--- config.mk ---
export PLATFORM = asap7
export DESIGN_NAME = mul_share_arbiter
export DESIGN_NICKNAME = d
export VERILOG_FILES = /design/src/rtl/mul_share_arbiter.sv
export SDC_FILE = /design/constraint.sdc
export NUM_CORES = 1
export LEC_CHECK = 0
export BUFFER_PORTS_ARGS = -buffer_cell BUFx2_ASAP7_75t_R
export CORE_MARGIN = 1
export CORE_UTILIZATION = 51
export CORNER = BC
export CTS_CLUSTER_SIZE = 14
export DETAILED_ROUTE_END_ITERATION = 10
export PLACE_DENSITY_LB_ADDON = 0.05
export SLEW_MARGIN = 30
export SYNTH_ARGS = -nofsm -noshare
export SYNTH_HDL_FRONTEND = slang
export SYNTH_SLANG_ARGS = --single-unit
--- constraint.sdc ---
# times in ps, capacitances in fF
create_clock -name clk -period 356 [get_ports clk]
set_input_delay 17.8 -clock clk [delete_from_list [all_inputs] [get_ports clk]]
set_output_delay 17.8 -clock clk [all_outputs]
set_load 0.5 [all_outputs]
--- src/rtl/mul_share_arbiter.sv ---
// Round-robin front end that shares one sequential multiplier between NREQ clients.
// Each job runs IDLE -> ISSUE -> WAIT -> RESP. A multiplier that never finishes is
// cut off after TIMEOUT cycles in WAIT and answered with an error response.
module mul_share_arbiter #(
  parameter int unsigned NREQ    = 4,
  parameter int unsigned WIDTH   = 32,
  parameter int unsigned TIMEOUT = 64
) (
  input  logic                     clk,
  input  logic                     rstn,
  input  logic [NREQ-1:0]          req,
  input  logic [NREQ*WIDTH-1:0]    req_multiplicand,
  input  logic [NREQ*WIDTH-1:0]    req_multiplier,
  output logic [NREQ-1:0]          ack,
  output logic [NREQ-1:0]          done,
  output logic [2*WIDTH-1:0]       rsp_product,
  output logic [$clog2(NREQ)-1:0]  rsp_id,
  output logic                     rsp_error,
  output logic                     busy,
  output logic                     mul_start,
  output logic [WIDTH-1:0]         mul_multiplicand,
  output logic [WIDTH-1:0]         mul_multiplier,
  input  logic [2*WIDTH-1:0]       mul_product,
  input  logic                     mul_finish
);

  localparam int unsigned IdW = $clog2(NREQ);
  localparam int unsigned TW  = $clog2(TIMEOUT);

  typedef enum logic [1:0] {StIdle, StIssue, StWait, StResp} state_e;

  state_e               state_q, state_d;
  logic [IdW-1:0]       last_grant_q, last_grant_d;
  logic [IdW-1:0]       id_q, id_d;
  logic [TW-1:0]        timer_q, timer_d;
  logic [NREQ-1:0]      ack_q, ack_d;
  logic [NREQ-1:0]      done_q, done_d;
  logic                 mul_start_q, mul_start_d;
  logic [WIDTH-1:0]     mul_a_q, mul_a_d;
  logic [WIDTH-1:0]     mul_b_q, mul_b_d;
  logic [2*WIDTH-1:0]   rsp_product_q, rsp_product_d;
  logic                 rsp_error_q, rsp_error_d;
  logic                 busy_q, busy_d;

  logic                 grant_vld;
  int unsigned          grant_idx;
  int unsigned          cand;

  // Round-robin pick: first requester above last_grant, wrapping at NREQ.
  always_comb begin
    grant_vld = 1'b0;
    grant_idx = 0;
    cand      = 0;
    for (int unsigned k = 1; k <= NREQ; k++) begin
      cand = (32'(last_grant_q) + k) % NREQ;
      if (!grant_vld && req[cand]) begin
        grant_vld = 1'b1;
        grant_idx = cand;
      end
    end
  end

  // Next-state and registered-output computation for the job sequencer.
  always_comb begin
    state_d       = state_q;
    last_grant_d  = last_grant_q;
    id_d          = id_q;
    timer_d       = timer_q;
    ack_d         = '0;
    done_d        = '0;
    mul_start_d   = 1'b0;
    mul_a_d       = mul_a_q;
    mul_b_d       = mul_b_q;
    rsp_product_d = rsp_product_q;
    rsp_error_d   = rsp_error_q;

    unique case (state_q)
      StIdle: begin
        if (grant_vld) begin
          id_d        = IdW'(grant_idx);
          mul_a_d     = req_multiplicand[grant_idx*WIDTH +: WIDTH];
          mul_b_d     = req_multiplier[grant_idx*WIDTH +: WIDTH];
          // ack and start are registered so they appear during ISSUE.
          ack_d       = NREQ'(1) << grant_idx;
          mul_start_d = 1'b1;
          state_d     = StIssue;
        end
      end
      StIssue: begin
        timer_d = '0;
        state_d = StWait;
      end
      StWait: begin
        // Finish takes priority over a coincident timeout.
        if (mul_finish) begin
          rsp_product_d = mul_product;
          rsp_error_d   = 1'b0;
          done_d        = NREQ'(1) << id_q;
          state_d       = StResp;
        end else if (timer_q == TW'(TIMEOUT - 1)) begin
          rsp_product_d = '0;
          rsp_error_d   = 1'b1;
          done_d        = NREQ'(1) << id_q;
          state_d       = StResp;
        end else begin
          timer_d = timer_q + 1'b1;
        end
      end
      StResp: begin
        last_grant_d = id_q;
        state_d      = StIdle;
      end
      default: state_d = StIdle;
    endcase

    busy_d = (state_d != StIdle);
  end

  // State and output registers; reset abandons any job in flight.
  always_ff @(posedge clk or negedge rstn) begin
    if (!rstn) begin
      state_q       <= StIdle;
      last_grant_q  <= IdW'(NREQ - 1);
      id_q          <= '0;
      timer_q       <= '0;
      ack_q         <= '0;
      done_q        <= '0;
      mul_start_q   <= 1'b0;
      mul_a_q       <= '0;
      mul_b_q       <= '0;
      rsp_product_q <= '0;
      rsp_error_q   <= 1'b0;
      busy_q        <= 1'b0;
    end else begin
      state_q       <= state_d;
      last_grant_q  <= last_grant_d;
      id_q          <= id_d;
      timer_q       <= timer_d;
      ack_q         <= ack_d;
      done_q        <= done_d;
      mul_start_q   <= mul_start_d;
      mul_a_q       <= mul_a_d;
      mul_b_q       <= mul_b_d;
      rsp_product_q <= rsp_product_d;
      rsp_error_q   <= rsp_error_d;
      busy_q        <= busy_d;
    end
  end

  assign ack              = ack_q;
  assign done             = done_q;
  assign rsp_product      = rsp_product_q;
  assign rsp_id           = id_q;
  assign rsp_error        = rsp_error_q;
  assign busy             = busy_q;
  assign mul_start        = mul_start_q;
  assign mul_multiplicand = mul_a_q;
  assign mul_multiplier   = mul_b_q;

endmodule

--- asap7_excerpts/config.mk ---
# Excerpt of asap7/config.mk
# The design's config.mk overrides what is set with ?=.
export DONT_USE_CELLS          = *x1p*_ASAP7* *xp*_ASAP7*
export DONT_USE_CELLS          += SDF* ICG*
export IO_PLACER_H             ?= M4
export IO_PLACER_V             ?= M5
export MIN_ROUTING_LAYER       ?= M2
export MIN_CLK_ROUTING_LAYER   ?= M4
export MAX_ROUTING_LAYER       ?= M7
--- asap7_excerpts/tech.lef ---
# Excerpt of asap7/lef/asap7_tech_1x_201209.lef
LAYER M1
  TYPE ROUTING ;
  DIRECTION VERTICAL ;
  PITCH 0.036 ;
  WIDTH 0.018 ;
END M1
LAYER M2
  TYPE ROUTING ;
  DIRECTION HORIZONTAL ;
  WIDTH 0.018 ;
  PITCH 0.045 0.036 ;
END M2
LAYER M3
  TYPE ROUTING ;
  DIRECTION VERTICAL ;
  PITCH 0.036 ;
  WIDTH 0.018 ;
END M3
LAYER M4
  TYPE ROUTING ;
  DIRECTION HORIZONTAL ;
  PITCH 0.048 ;
  WIDTH 0.024 ;
END M4
LAYER M5
  TYPE ROUTING ;
  DIRECTION VERTICAL ;
  PITCH 0.048 ;
  WIDTH 0.024 ;
END M5
LAYER M6
  TYPE ROUTING ;
  DIRECTION HORIZONTAL ;
  PITCH 0.064 ;
  WIDTH 0.032 ;
END M6
LAYER M7
  TYPE ROUTING ;
  DIRECTION VERTICAL ;
  PITCH 0.064 ;
  WIDTH 0.032 ;
  TYPE ROUTING ;
  DIRECTION VERTICAL ;
END M7
# Excerpt of asap7/lef/asap7sc7p5t_28_R_1x_220121a.lef
SITE asap7sc7p5t
  CLASS CORE ;
  SIZE 0.054 BY 0.270 ;
END asap7sc7p5t
--- asap7_excerpts/setRC.tcl ---
# Excerpt of asap7/setRC.tcl
# Resistance in kohm and capacitance in fF, per um of wire. Final timing uses extracted values instead.
set_layer_rc -layer M2 -resistance 4.62311E-02 -capacitance 1.84542E-01
set_layer_rc -layer M3 -resistance 3.63251E-02 -capacitance 1.53955E-01
set_layer_rc -layer M4 -resistance 2.03083E-02 -capacitance 1.89434E-01
set_layer_rc -layer M5 -resistance 1.93005E-02 -capacitance 1.71593E-01
set_layer_rc -layer M6 -resistance 1.18619E-02 -capacitance 1.76146E-01
set_layer_rc -layer M7 -resistance 1.25311E-02 -capacitance 1.47030E-01
set_wire_rc -signal -resistance 3.23151E-02 -capacitance 1.73323E-01
set_wire_rc -clock -resistance 5.13971E-02 -capacitance 1.44549E-01
--- asap7_excerpts/cells.lib ---
/* Parts of the Liberty data used for synthesis and timing (excerpt, values as in the source).
   Cells: for some kinds of gate, the type with the most instances after synthesis of run 1. It also
   covers part of the worst setup path after layout of run 1. Delay tables are given for some arcs
   of that path. Units and nominal conditions, the same in each file, are given once. Other cells,
   attributes and tables are omitted. */
/* asap7/lib/NLDM/asap7sc7p5t_INVBUF_RVT_FF_nldm_220122.lib.gz */
library (asap7sc7p5t_INVBUF_RVT_FF_nldm_211120) {
  delay_model : table_lookup;
  capacitive_load_unit (1,ff);
  leakage_power_unit : "1pW";
  time_unit : "1ps";
  voltage_unit : "1V";
  input_threshold_pct_fall : 50;
  input_threshold_pct_rise : 50;
  nom_temperature : 0;
  nom_voltage : 0.77;
  output_threshold_pct_fall : 50;
  output_threshold_pct_rise : 50;
  slew_lower_threshold_pct_fall : 10;
  slew_lower_threshold_pct_rise : 10;
  slew_upper_threshold_pct_fall : 90;
  slew_upper_threshold_pct_rise : 90;
  operating_conditions (PVT_0P77V_0C) {
    process : 1;
    temperature : 0;
    voltage : 0.77;
  }
  lu_table_template (delay_template_7x7_x1) {
    variable_1 : input_net_transition;
    variable_2 : total_output_net_capacitance;
  }
  cell (BUFx6f_ASAP7_75t_R) {
    area : 0.1458;
    pin (Y) {
      direction : output;
      function : "A";
      timing () {
        related_pin : "A";
        timing_sense : positive_unate;
        timing_type : combinational;
        cell_rise (delay_template_7x7_x1) {
          index_1 ("5, 10, 20, 40, 80, 160, 320");
          index_2 ("2.88, 5.76, 11.52, 23.04, 46.08, 92.16, 184.32");
          values ( \
            "11.1796, 12.8783, 15.8158, 21.211, 31.6714, 52.4367, 93.878", \
            "12.7552, 14.4453, 17.3573, 22.7503, 33.1754, 54.0266, 95.4381", \
            "15.2904, 17.0001, 19.9247, 25.3504, 35.7968, 56.5456, 97.9057", \
            "18.7636, 20.5212, 23.5191, 28.9429, 39.4394, 60.216, 101.649", \
            "23.2679, 25.1298, 28.2278, 33.6601, 44.03, 64.9119, 106.453", \
            "28.7549, 30.8306, 34.1025, 39.6278, 50.11, 70.8639, 112.367", \
            "34.8474, 37.2272, 40.9109, 46.8083, 57.3144, 77.7961, 119.399" \
          );
        }
      }
    }
    pin (A) {
      direction : input;
      capacitance : 1.33316;
    }
  }
  cell (INVx1_ASAP7_75t_R) {
    area : 0.04374;
    leakage_power () {
      value : 32.6162;
    }
    pin (Y) {
      direction : output;
      function : "!A";
    }
    pin (A) {
      direction : input;
      capacitance : 0.683716;
    }
  }
}
/* asap7/lib/NLDM/asap7sc7p5t_OA_RVT_FF_nldm_211120.lib.gz */
library (asap7sc7p5t_OA_RVT_FF_nldm_211120) {
  lu_table_template (delay_template_7x7_x1) {
    variable_1 : input_net_transition;
    variable_2 : total_output_net_capacitance;
  }
  cell (OA31x2_ASAP7_75t_R) {
    area : 0.2187;
    leakage_power () {
      value : 137.086;
    }
    pin (Y) {
      direction : output;
      function : "(A1 * B1) + (A2 * B1) + (A3 * B1)";
      timing () {
        related_pin : "A3";
        timing_sense : positive_unate;
        timing_type : combinational;
        cell_rise (delay_template_7x7_x1) {
          index_1 ("5, 10, 20, 40, 80, 160, 320");
          index_2 ("1.44, 2.88, 5.76, 11.52, 23.04, 46.08, 92.16");
          values ( \
            "18.4112, 21.1719, 25.6701, 33.7745, 49.1873, 79.6632, 140.47", \
            "19.6394, 22.3431, 26.8892, 34.9914, 50.4238, 80.8895, 141.703", \
            "22.4587, 25.1474, 29.6834, 37.7863, 53.2123, 83.6895, 144.502", \
            "26.8276, 29.5638, 34.2378, 42.4194, 57.8266, 88.2905, 149.084", \
            "32.8139, 35.6547, 40.3114, 48.556, 64.0676, 94.7412, 155.465", \
            "41.1337, 44.2029, 49.0589, 57.3058, 72.8448, 103.516, 164.637", \
            "52.8685, 56.3086, 61.6793, 70.2997, 85.9016, 116.49, 177.548" \
          );
        }
      }
    }
    pin (A1) {
      direction : input;
      capacitance : 0.976859;
    }
    pin (A2) {
      direction : input;
      capacitance : 0.981166;
    }
    pin (A3) {
      direction : input;
      capacitance : 1.15869;
    }
    pin (B1) {
      direction : input;
      capacitance : 0.556164;
    }
  }
}
/* asap7/lib/NLDM/asap7sc7p5t_SIMPLE_RVT_FF_nldm_211120.lib.gz */
library (asap7sc7p5t_SIMPLE_RVT_FF_nldm_250407) {
  lu_table_template (delay_template_7x7) {
    variable_1 : input_net_transition;
    variable_2 : total_output_net_capacitance;
  }
  cell (AND2x2_ASAP7_75t_R) {
    area : 0.08748;
    pin (Y) {
      direction : output;
      function : "(A * B)";
      timing () {
        related_pin : "A";
        timing_sense : positive_unate;
        timing_type : combinational;
        cell_fall (delay_template_7x7) {
          index_1 ("5, 10, 20, 40, 80, 160, 320");
          index_2 ("1.44, 2.88, 5.76, 11.52, 23.04, 46.08, 92.16");
          values ( \
            "14.7889, 17.0451, 20.8803, 27.86, 41.3652, 68.1907, 121.715", \
            "16.4898, 18.7461, 22.5859, 29.5735, 43.0813, 69.8785, 123.438", \
            "19.8157, 22.0731, 25.917, 32.9184, 46.4411, 73.2667, 126.787", \
            "25.0816, 27.4386, 31.3662, 38.4146, 51.9648, 78.7589, 132.277", \
            "32.54, 35.0937, 39.1746, 46.3279, 59.9448, 86.7175, 140.217", \
            "43.3031, 46.1448, 50.5439, 57.8752, 71.442, 98.2539, 151.8", \
            "59.4116, 62.6412, 67.507, 75.2738, 89.032, 115.719, 169.205" \
          );
        }
      }
    }
    pin (A) {
      direction : input;
      capacitance : 0.565527;
    }
    pin (B) {
      direction : input;
      capacitance : 0.577011;
    }
  }
  cell (AND3x1_ASAP7_75t_R) {
    area : 0.08748;
    cell_leakage_power : 64.4823;
    leakage_power () {
      value : 64.4823;
    }
    pin (Y) {
      direction : output;
      function : "(A * B * C)";
    }
    pin (A) {
      direction : input;
      capacitance : 0.653322;
    }
    pin (B) {
      direction : input;
      capacitance : 0.612447;
    }
    pin (C) {
      direction : input;
      capacitance : 0.645417;
    }
  }
  cell (NAND2x1_ASAP7_75t_R) {
    area : 0.08748;
    cell_leakage_power : 73.0228;
    leakage_power () {
      value : 73.0228;
    }
    pin (Y) {
      direction : output;
      function : "(!A) + (!B)";
    }
    pin (A) {
      direction : input;
      capacitance : 1.07898;
    }
    pin (B) {
      direction : input;
      capacitance : 1.08055;
    }
  }
}
/* asap7/lib/NLDM/asap7sc7p5t_SEQ_RVT_FF_nldm_220123.lib */
library (asap7sc7p5t_SEQ_RVT_FF_nldm_220123) {
  cell (DFFASRHQNx1_ASAP7_75t_R) {
    area : 0.37908;
    leakage_power () {
      value : 190.671;
    }
    pin (QN) {
      direction : output;
      function : "IQN";
    }
    pin (CLK) {
      direction : input;
      capacitance : 0.503152;
    }
    pin (D) {
      direction : input;
      capacitance : 0.623429;
    }
    pin (RESETN) {
      direction : input;
      capacitance : 0.802909;
    }
    pin (SETN) {
      direction : input;
      capacitance : 1.16446;
    }
    ff (IQN,IQNN) {
      clear : "!SETN";
      clocked_on : "CLK";
      next_state : "!D";
      preset : "!RESETN";
    }
  }
}
* Use of the excerpt's cells after synthesis of run 1
Cells by type:
- INVx1 | count 154, area of all instances 6.736 um^2
- DFFASRHQNx1 | count 151, area of all instances 57.241 um^2
- AND3x1 | count 137, area of all instances 11.985 um^2
- NAND2x1 | count 74, area of all instances 6.474 um^2
- OA31x2 | count 65, area of all instances 14.216 um^2
- BUFx6f | count 21, area of all instances 3.062 um^2
- AND2x2 | count 8, area of all instances 0.700 um^2
- other types (29) | count 234, area of all instances 27.294 um^2
- total | count 844, area of all instances 127.706 um^2

* Cell delays on the worst setup path of the routed design of run 1
With extracted wires. A load is pins plus wire; the timer also models wire resistance, so a delay can differ from the table's value at that load.
Launch: kind register -> register, launch clock arrival 61.8 ps
Arcs:
- DFFASRHQNx1 | timing arc CLK to QN, edges rise to fall, wire delay to the input 0.0 ps, input slew 13.3 ps, output load 6.20 fF, arc delay 59.9 ps, output arrival 121.8 ps
- AND2x2 | timing arc A to Y, edges fall to fall, wire delay to the input 0.2 ps, input slew 43.7 ps, output load 2.47 fF, arc delay 27.4 ps, output arrival 149.4 ps
- OA31x2 | timing arc A3 to Y, edges fall to fall, wire delay to the input 0.1 ps, input slew 10.9 ps, output load 1.18 fF, arc delay 17.6 ps, output arrival 167.1 ps
- AOI21x1 | timing arc A2 to Y, edges fall to rise, wire delay to the input 0.1 ps, input slew 8.9 ps, output load 16.52 fF, arc delay 46.7 ps, output arrival 214.0 ps
- BUFx6f | timing arc A to Y, edges rise to rise, wire delay to the input 0.9 ps, input slew 105.2 ps, output load 28.12 fF, arc delay 30.1 ps, output arrival 245.0 ps
- AO221x1 | timing arc B1 to Y, edges rise to rise, wire delay to the input 21.7 ps, input slew 74.4 ps, output load 1.55 fF, arc delay 32.8 ps, output arrival 299.6 ps
- OA31x2 | timing arc A3 to Y, edges rise to rise, wire delay to the input 0.1 ps, input slew 16.1 ps, output load 0.62 fF, arc delay 19.8 ps, output arrival 319.5 ps
- BUFx2 | timing arc A to Y, edges rise to rise, wire delay to the input 0.0 ps, input slew 7.3 ps, output load 0.66 fF, arc delay 12.3 ps, output arrival 331.8 ps
- BUFx2 | timing arc A to Y, edges rise to rise, wire delay to the input 0.1 ps, input slew 5.3 ps, output load 0.80 fF, arc delay 11.9 ps, output arrival 343.7 ps
At the end point: arrival time 343.8 ps, data required time 404.8 ps, path slack 61.0 ps

==> summary.md, run 1 <==
• **run status** finished clean
• **root buffer cell** BUFx4_ASAP7_75t_R
• **largest vdd supply drop** 8.76 mV
• **CTS Sinks** 151
• **count of endpoints failing setup in the final report** 0
• **largest family of logic cells by synthesized area** compound AO/OA/AOI/OAI gates
• **leakage power** 0.0992 uW
• **actual slew at the worst max-slew pin** 212 ps
• **adder-cell area share of the yosys netlist** 0
• **Compound-Gate Fraction of Synth Area** 0.271
• **Hold/Removal Path Class** input port to flip-flop
• **data arrival time at the worst-slack endpoint** 344 ps
• **largest fanout on the critical path** 35
• **footprint of the multi-input gates** 55.2 sq um
• **end-of-flow core utilization** 0.852
• **Synth Warn #** 1
• **PortBufs** 467
• **DRC violations left** 0
• **M3 wire len** 2200 microns
• **diode count** 0
• **share of flip-flops with an asynchronous set or reset after synthesis** 1.00
• **Vert. Die Dim** 17.8 microns
• **fin nets** 2267
• **CTS Buffer Depth** 2
• **Clk Latency, worst-skew pair** 63 ps
• **total iterations of the first detailed-routing run** 4
• **fill cell total of the finished layout** 991
• **vias in the first global route** 12100
• **overflow left after global routing** 0
• **commonest register cell after synthesis** DFFASRHQNx1_ASAP7_75t_R
• **required time at the worst-slack endpoint** 405 ps
• **Total Negative Setup Slacks** 0 ps
• **Storage cell area** 57.2 sq um
• **remaining number of nets flagged by the antenna check after routing** 0
• **die footprint** 318 sq um
• **Setup WS pre-CTS** 97.0 ps
• **average wire per cell in the routed design** 2.14 microns
• **hold violation total from the final report** 0
• **DRT Wirelength** 4420 microns
• **unrepaired setup endpoints after global routing** false
• **count of routing violations after the opening detailed-route iteration** 446
• **die width** 17.8 microns
• **Slew Limit Headroom** 0.338
• **synthesis-stage register bit count** 151
• **number of buffers added by the clock tree synthesis step** 17
• **count of cells resized by post-cts repair** 0
• **kind of capture point of the worst setup path** flip-flop
• **fraction of final layout cells with drive strength greater than 1** 0.585
• **shortest period the worst path allows** 295 ps
• **count of maximum capacitance violations** 0
• **simple-gate portion of the synthesized area** 0.160
• **worst setup path class** flip-flop to flip-flop
• **post-layout instance count excluding filler cells** 2069
• **post-route M2 wirelength** 1200 microns
• **category of the worst setup path launch point** flip-flop
• **combined global-route utilization of all metal layers** 0.145
• **Starting Density** 0.517
• **post-synthesis xor/xnor area fraction** 0.00126
• **maximum clock rate** 3390 MHz
• **total power consumption of the routed design** 4780 uW
• **largest net degree at the start of global routing** 75
• **final critical-path setup slack** 61.0 ps
• **register area share after synthesis** 0.448
• **number of placement rows** 58
• **post-synthesis cell type count** 36
• **I/O pins** 468
• **first-pass GRT wire length** 5960 microns
• **area of the mapped netlist** 128 sq um
• **Mapped Cells** 844
• **maximum level of the CTS H-tree** 4
• **CTS clk-pin slew, worst paths** 17 ps
• **mean cell area of the mapped netlist** 0.151 sq um
• **largest clock skew in the final design** 3.99 ps
• **average vias per placed instance** 6.72
• **final cycle utilization of the critical path** 0.829
• **Placed Instances** 1512
• **clock tree from TritonCTS** done
• **detailed-placement wirelength estimate** 2660 microns
• **area added between synthesis and finish** 64.7%
• **cell area power density** 22700 nW/um^2
• **gp weighted congestion** 0.583
• **area of the core** 247 sq um
• **Final Slew Violations** 0
• **M4 WL post-DR** 673 microns
• **via count of the routed design** 13900
[final cells by class]
| class | count | share of cell area |
|---|---|---|
| Timing Repair Buffer | 1007 | 0.353 |
| Sequential cell | 151 | 0.272 |
| Multi-Input combinational cell | 456 | 0.263 |
| Inverter | 156 | 0.0328 |
| Tie cell | 151 | 0.0314 |
| Clock buffer | 18 | 0.0164 |
| Tap cell | 116 | 0.0161 |
| Clock inverter | 14 | 0.0153 |
[metrics by stage]
step,instance area [sq um],hold WS [ps]
floorplan,134,-7.99
global placement,165,34.8
detailed placement,165,35.0
CTS,195,-22.0
global route,210,1.33
finish,210,3.31
[layout by cell type, fill, tap and decap left out, types with 2 or more instances in the layout]
master and instances:
AO32x1_ASAP7_75t_R 64, AND2x2_ASAP7_75t_R 8, AO21x1_ASAP7_75t_R 3, AO221x1_ASAP7_75t_R 56, OR3x1_ASAP7_75t_R 4, BUFx3_ASAP7_75t_R 8, BUFx2_ASAP7_75t_R 991, AOI22x1_ASAP7_75t_R 2
BUFx6f_ASAP7_75t_R 8, BUFx10_ASAP7_75t_R 16, DFFASRHQNx1_ASAP7_75t_R 151, INVx4_ASAP7_75t_R 3, CKINVDCx6p67_ASAP7_75t_R 3, AO221x2_ASAP7_75t_R 10, CKINVDCx5p33_ASAP7_75t_R 4, INVx5_ASAP7_75t_R 4
INVx1_ASAP7_75t_R 154, NAND2x1_ASAP7_75t_R 74, AOI21x1_ASAP7_75t_R 6, TIEHIx1_ASAP7_75t_R 151, AND3x1_ASAP7_75t_R 137, OA21x2_ASAP7_75t_R 11, OR2x2_ASAP7_75t_R 2, NOR2x1_ASAP7_75t_R 3
OA31x2_ASAP7_75t_R 65
[Yosys cell counts, types with 2 or more instances]
master,number,area share
BUFx8_ASAP7_75t_R,2,0.0027
AO32x1_ASAP7_75t_R,64,0.058
OR3x1_ASAP7_75t_R,4,0.0027
DFFASRHQNx1_ASAP7_75t_R,151,0.45
INVx1_ASAP7_75t_R,154,0.053
AND3x1_ASAP7_75t_R,137,0.094
OA21x2_ASAP7_75t_R,11,0.0088
BUFx3_ASAP7_75t_R,15,0.010
AND2x2_ASAP7_75t_R,8,0.0055
AO221x2_ASAP7_75t_R,10,0.013
AO21x1_ASAP7_75t_R,4,0.0027
NAND2x1_ASAP7_75t_R,74,0.051
AO221x1_ASAP7_75t_R,56,0.064
BUFx6f_ASAP7_75t_R,21,0.024
BUFx2_ASAP7_75t_R,33,0.019
AOI21x1_ASAP7_75t_R,6,0.0055
OR2x2_ASAP7_75t_R,2,0.0014
OA31x2_ASAP7_75t_R,65,0.11
BUFx4f_ASAP7_75t_R,7,0.0064
NOR2x1_ASAP7_75t_R,3,0.0021
AOI22x1_ASAP7_75t_R,2,0.0023
[where the power goes]
group / leakage (uW) / switching, uW / internal [uW]
logic: 0.0771 / 1230 / 1660
registers: 0.0175 / 197 / 1080
clock network: 0.00455 / 308 / 303
[state kept, by name, indices dropped and copies added, names as in the netlist]
register / flops
ack: 4
busy: 1
done: 4
last_grant_q: 2
mul_multiplicand: 32
mul_multiplier: 32
mul_start: 1
rsp_error: 1
rsp_id: 2
rsp_product: 64
state_q: 2
timer_q: 6
[routing by layer]
layer | part of all wire | vias up | track usage
M6 | 0.00091 | 0 | 0
M3 | 0.50 | 1486 | 0.287
M2 | 0.27 | 7025 | 0.285
M4 | 0.15 | 343 | 0.0696
M7 | 0 | - | 0
M1 | - | 5048 | -
M5 | 0.075 | 2 | 0.0777
[repair_timing]
item                                   4_1_cts  5_1_grt
endpoints found under the hold margin      172       96
hold buffers                               312      212
setup buffers                                0        0
[worst paths after layout]
check	cells past startpoint	slack (ps)	to	startpoint
min in group asynchronous	5	7	timer_q[1]	rstn
worst min register to register	1	41	timer_q[5]	timer_q[5]
worst max register to register	8	61	mul_multiplier[28]	last_grant_q[0]
worst min-delay path	5	3	rsp_product[5]	mul_product[5]
worst max-delay path	8	61	mul_multiplier[28]	last_grant_q[0]
max in group asynchronous	5	266	last_grant_q[1]	rstn
[kinds of logic (layout without fill, tap and decap cells)]
kind of cell,Yosys count,after routing
AO/OA/AOI/OAI,223,223
XOR/XNOR,1,1
buffers and inverters,236,1195
flip-flops,151,151
other,1,151
AND/OR/NAND/NOR,232,232
[worst max-delay path, stage by stage (launching register included)]
cell and delay (ps):
DFFASRHQNx1_ASAP7_75t_R 60, AND2x2_ASAP7_75t_R 27, OA31x2_ASAP7_75t_R 18, AOI21x1_ASAP7_75t_R 47, BUFx6f_ASAP7_75t_R 30, AO221x1_ASAP7_75t_R 33, OA31x2_ASAP7_75t_R 20, BUFx2_ASAP7_75t_R 12
BUFx2_ASAP7_75t_R 12
(Power assumes the default switching activity.)
==> inputs of run 2 (changes only) <==
- CORE_UTILIZATION: 51 -> 44
- clock period: 356 -> 260 ps (I/O delays scaled with it)
==> summary.md, run 2 (same netlist as run 1, synthesis figures left out) <==
• **run status** finished with violations
• **failing checks** hold timing
• **Slew Limit Headroom** 0.611
• **number of flip-flops in the largest register** 64
• **Setup WS pre-CTS** 33.0 ps
• **leakage power** 0.109 uW
• **M4 WL post-DR** 635 microns
• **vias in the first global route** 11900
• **power share of the sequential group** 0.269
• **gp weighted congestion** 0.569
• **CTS Sinks** 151
• **detailed-placement wirelength estimate** 2720 microns
• **cell area power density** 29100 nW/um^2
• **category of the worst setup path launch point** flip-flop
• **net load switching power** 2280 uW
• **CTS clk-pin slew, worst paths** 13 ps
• **remaining number of nets flagged by the antenna check after routing** 0
• **most frequent standard cell in the layout excluding fill and tap cells** BUFx2_ASAP7_75t_R
• **final cycle utilization of the critical path** 0.988
• **Vert. Die Dim** 19.0 microns
• **number of buffers added by the clock tree synthesis step** 17
• **maximum level of the CTS H-tree** 4
• **total iterations of the first detailed-routing run** 5
• **fraction of final layout cells with drive strength greater than 1** 0.619
• **M3 wire len** 2260 microns
• **actual slew at the worst max-slew pin** 125 ps
• **post-layout instance count excluding filler cells** 2254
• **area added between synthesis and finish** 74.3%
• **root buffer cell** BUFx4_ASAP7_75t_R
• **average wire per cell in the routed design** 2.00 microns
• **share of total power in combinational logic** 0.597
• **via count of the routed design** 14600
• **average vias per placed instance** 6.46
• **Clk network pwr share** 0.133
• **most frequent cells in the layout** 1159 x BUFx2_ASAP7_75t_R, 154 x INVx1_ASAP7_75t_R, 151 x DFFASRHQNx1_ASAP7_75t_R, 151 x TIEHIx1_ASAP7_75t_R, 137 x AND3x1_ASAP7_75t_R
• **kind of capture point of the worst setup path** flip-flop
• **Final Slew Violations** 0
• **post-route M2 wirelength** 1260 microns
• **first-pass GRT wire length** 5930 microns
• **die width** 19.0 microns
• **area of the core** 285 sq um
• **largest clock skew in the final design** 4.50 ps
• **shortest period the worst path allows** 257 ps
• **combined global-route utilization of all metal layers** 0.128
• **required time at the worst-slack endpoint** 308 ps
• **PortBufs** 467
• **count of endpoints failing setup in the final report** 0
• **end-of-flow core utilization** 0.782
• **count of maximum capacitance violations** 0
• **I/O pins** 468
• **final critical-path setup slack** 3.07 ps
• **DRC violations left** 0
• **Hold/Removal Path Class** input port to flip-flop
• **internal power of the cells** 4200 uW
• **fin nets** 2446
• **Placed Instances** 1530
• **data arrival time at the worst-slack endpoint** 305 ps
• **largest net degree at the start of global routing** 66
• **overflow left after global routing** 0
• **hold violation total from the final report** 35
• **count of routing violations after the opening detailed-route iteration** 362
• **fraction of power spent switching nets** 0.352
• **clock tree from TritonCTS** done
• **minimum hold slack** -16.9 ps
• **diode count** 0
• **CTS Buffer Depth** 2
• **Clk Latency, worst-skew pair** 63 ps
• **Starting Density** 0.448
• **largest fanout on the critical path** 28
• **die footprint** 362 sq um
• **DRT Wirelength** 4500 microns
• **largest vdd supply drop** 11.7 mV
• **worst setup path class** flip-flop to flip-flop
• **maximum clock rate** 3890 MHz
• **number of placement rows** 62
[run 2: changes by cell type in the layout (fill, tap and decap cells not counted), sizes merged]
cell,before,now
BUF,1025,1209
CKINVDC,8,1
[run 2: worst paths after layout]
path | from | to | slack, ps | depth (start not counted)
worst max register to register | last_grant_q[0] | mul_multiplier[20] | 3 | 8
worst max-delay path | last_grant_q[0] | mul_multiplier[20] | 3 | 8
worst min-delay path | req_multiplicand[118] | mul_multiplicand[22] | -17 | 3
max in group asynchronous | rstn | last_grant_q[0] | 184 | 5
min in group asynchronous | rstn | rsp_product[36] | 4 | 5
worst min register to register | timer_q[5] | timer_q[5] | 40 | 1
[run 2: metal layers]
| layer | global-route usage | vias to the layer above |
|---|---|---|
| M6 | 0 | 0 |
| M4 | 0.0623 | 330 |
| M7 | 0 | - |
| M3 | 0.250 | 1341 |
| M2 | 0.246 | 7476 |
| M1 | - | 5404 |
| M5 | 0.0784 | 2 |
[run 2: final cells by class]
class                   count  area, sq um
well taps                 124         3.62
flip-flops and latches    151         57.2
inverters                 156         6.90
tie cells                 151         6.60
clock inverters             7        0.875
clock buffers              23         4.55
fillers                  1278         62.1
multi-input cells         456         55.2
repair buffers           1186         87.6
[run 2: stage by stage]
step / power [uW] / area, sq um / TNS (ps) / hold slack, ps
after detailed placement: 4660 / 167 / 0 / 21.9
after global routing: 6680 / 223 / -4.08 / -19.8
final: 6470 / 223 / 0 / -16.9
after global placement: 4640 / 167 / 0 / 22.4
after CTS: 6000 / 195 / 0 / -27.2
after floorplan: 4040 / 134 / 0 / -12.8
[run 2: worst max-delay path: stages (launching register included)]
cell                     delay (ps)
DFFASRHQNx1_ASAP7_75t_R          53
AND2x2_ASAP7_75t_R               23
OR3x2_ASAP7_75t_R                30
NAND2x2_ASAP7_75t_R              32
BUFx6f_ASAP7_75t_R               28
AND3x1_ASAP7_75t_R               22
BUFx2_ASAP7_75t_R                14
OA31x2_ASAP7_75t_R               19
BUFx2_ASAP7_75t_R                12
[run 2: power by group through the flow]
stage	sequential, uW	combinational (uW)	clock, uW
3_3_place_gp	1750	2890	0
6_report	1740	3870	864
4_1_cts	1740	3390	871
5_1_grt	1760	4020	896
3_5_place_dp	1750	2910	0
2_1_floorplan	1700	2340	0
[run 2: what timing repair did]
item                                    CTS  global route
setup buffers                             0             2
resized for setup                         0             0
hold endpoints to repair                157           108
endpoints found under the setup margin    0             8
hold buffers                            316           376
==> inputs of run 3 (changes only) <==
- PLACE_DENSITY: default -> 0.79
- PLACE_DENSITY_LB_ADDON: 0.05 -> default
==> summary.md, run 3 (same netlist as run 1, synthesis figures left out) <==
• **run status** finished with violations
• **count of routing violations after the opening detailed-route iteration** 508
• **count of maximum capacitance violations** 0
• **total iterations of the first detailed-routing run** 4
• **DRC violations left** 0
• **Vert. Die Dim** 19.0 microns
• **fill cell total of the finished layout** 959
• **failing checks** hold timing, setup timing
• **largest fanout on the critical path** 43
• **gp weighted congestion** 0.609
• **kind of capture point of the worst setup path** flip-flop
• **combined global-route utilization of all metal layers** 0.140
• **FF-to-FF setup slack** -4 ps
• **number of flip-flops in the largest register** 64
• **die width** 19.0 microns
• **M4 WL post-DR** 1030 microns
• **Placed Instance Area** 167 sq um
• **diode count** 0
• **CTS clk-pin slew, worst paths** 17 ps
• **die footprint** 362 sq um
• **shortest period the worst path allows** 264 ps
• **CTS Buffer Depth** 2
• **fin nets** 2454
• **average vias per placed instance** 6.99
• **Hold/Removal Path Class** input port to flip-flop
• **DRT Wirelength** 5610 microns
• **Final Slew Violations** 0
• **largest vdd supply drop** 11.0 mV
• **first-pass GRT wire length** 6450 microns
• **number of placement rows** 62
• **required time at the worst-slack endpoint** 311 ps
• **Clk Latency, worst-skew pair** 63 ps
• **area of the core** 285 sq um
• **I/O pins** 468
• **cell area power density** 30200 nW/um^2
• **M2 layer usage reported by global route** 0.269
• **data arrival time at the worst-slack endpoint** 315 ps
• **average wire per cell in the routed design** 2.48 microns
• **fraction of final layout cells with drive strength greater than 1** 0.621
• **via count of the routed design** 15800
• **vias in the first global route** 12500
• **overflow left after global routing** 0
• **count of endpoints failing setup in the final report** 7
• **end-of-flow core utilization** 0.784
• **largest net degree at the start of global routing** 66
• **post-route M2 wirelength** 1410 microns
• **minimum hold slack** -4.38 ps
• **post-layout instance count excluding filler cells** 2264
• **maximum clock rate** 3790 MHz
• **CTS Sinks** 151
• **number of buffers added by the clock tree synthesis step** 17
• **GRT Max-Usage Layer** M3
• **clock tree from TritonCTS** done
• **most frequent cells in the layout** 1165 x BUFx2_ASAP7_75t_R, 154 x INVx1_ASAP7_75t_R, 151 x DFFASRHQNx1_ASAP7_75t_R, 151 x TIEHIx1_ASAP7_75t_R, 137 x AND3x1_ASAP7_75t_R
• **M3 wire len** 2660 microns
• **leakage power** 0.109 uW
• **root buffer cell** BUFx4_ASAP7_75t_R
• **final cycle utilization of the critical path** 1.01
• **count of cells resized by post-cts repair** 0
• **Slew Limit Headroom** 0.583
• **category of the worst setup path launch point** flip-flop
• **worst setup path class** flip-flop to flip-flop
• **actual slew at the worst max-slew pin** 134 ps
• **hold violation total from the final report** 19
• **remaining number of nets flagged by the antenna check after routing** 0
• **detailed-placement wirelength estimate** 2950 microns
• **area added between synthesis and finish** 74.8%
• **PortBufs** 467
• **final critical-path setup slack** -3.71 ps
• **Starting Density** 0.448
• **Placed Instances** 1533
• **GRT M3 Usage** 0.281
• **M4 track demand over resource in global routing** 0.0785
• **most frequent standard cell in the layout excluding fill and tap cells** BUFx2_ASAP7_75t_R
• **maximum level of the CTS H-tree** 4
• **summed area of non-filler cells in the final layout** 223 sq um
• **largest clock skew in the final design** 5.37 ps
## run 3: final timing paths
path                                       from                    to  cells after the start
setup / recovery                last_grant_q[0]   mul_multiplicand[6]                     10
hold / removal             req_multiplicand[93]  mul_multiplicand[29]                      4
setup reg to reg                last_grant_q[0]   mul_multiplicand[6]                     10
hold reg to reg                      timer_q[5]            timer_q[5]                      1
max in group asynchronous                  rstn       last_grant_q[1]                      5
min in group asynchronous                  rstn       rsp_product[16]                      5
## run 3: cell type report
type / count / area (sq um) / area share
timing repair buffer: 1194 / 88.5 / 0.397
sequential: 151 / 57.2 / 0.256
multi-input combinational: 456 / 55.2 / 0.247
inverter: 156 / 6.90 / 0.0309
tie: 151 / 6.60 / 0.0296
clock buffer: 24 / 4.36 / 0.0195
tap: 124 / 3.62 / 0.0162
clock inverter: 8 / 0.744 / 0.00333
## run 3: repair_timing
item                                   4_1_cts  5_1_grt
endpoints found under the hold margin      162       98
setup endpoints to repair                    0       21
setup buffers                                0        4
hold buffers                               316      379
## run 3: metal layers
layer	up-vias	share of wire
M7	-	0.00089
M6	2	0
M5	2	0.090
M4	400	0.18
M3	2186	0.47
M2	7816	0.25
M1	5422	-
## run 3: worst max-delay path, stage by stage (launching register included)
cell and delay, ps:
DFFASRHQNx1_ASAP7_75t_R 49, BUFx3_ASAP7_75t_R 18, BUFx3_ASAP7_75t_R 14, AO221x2_ASAP7_75t_R 29, AO21x1_ASAP7_75t_R 19, BUFx6f_ASAP7_75t_R 23, AND3x1_ASAP7_75t_R 23, BUFx2_ASAP7_75t_R 15
OA31x2_ASAP7_75t_R 21, BUFx2_ASAP7_75t_R 13, BUFx2_ASAP7_75t_R 13
## run 3: where the power goes
group	internal [uW]	switching [uW]	leakage (uW)
clock	479	369	0.00464
sequential	1480	269	0.0175
combinational	2300	1840	0.0872
## run 3: stage by stage
step | setup slack [ps] | hold slack, ps | total power (uW) | setup TNS [ps]
finish | -3.71 | -4.38 | 6730 | -10.3
global route | -7.86 | -6.81 | 6890 | -35.8
CTS | 3.28 | -26.9 | 6020 | 0
detailed placement | 27.2 | 26.8 | 4700 | 0
global placement | 31.3 | 27.2 | 4660 | 0
floorplan | 56.9 | -12.8 | 4040 | 0
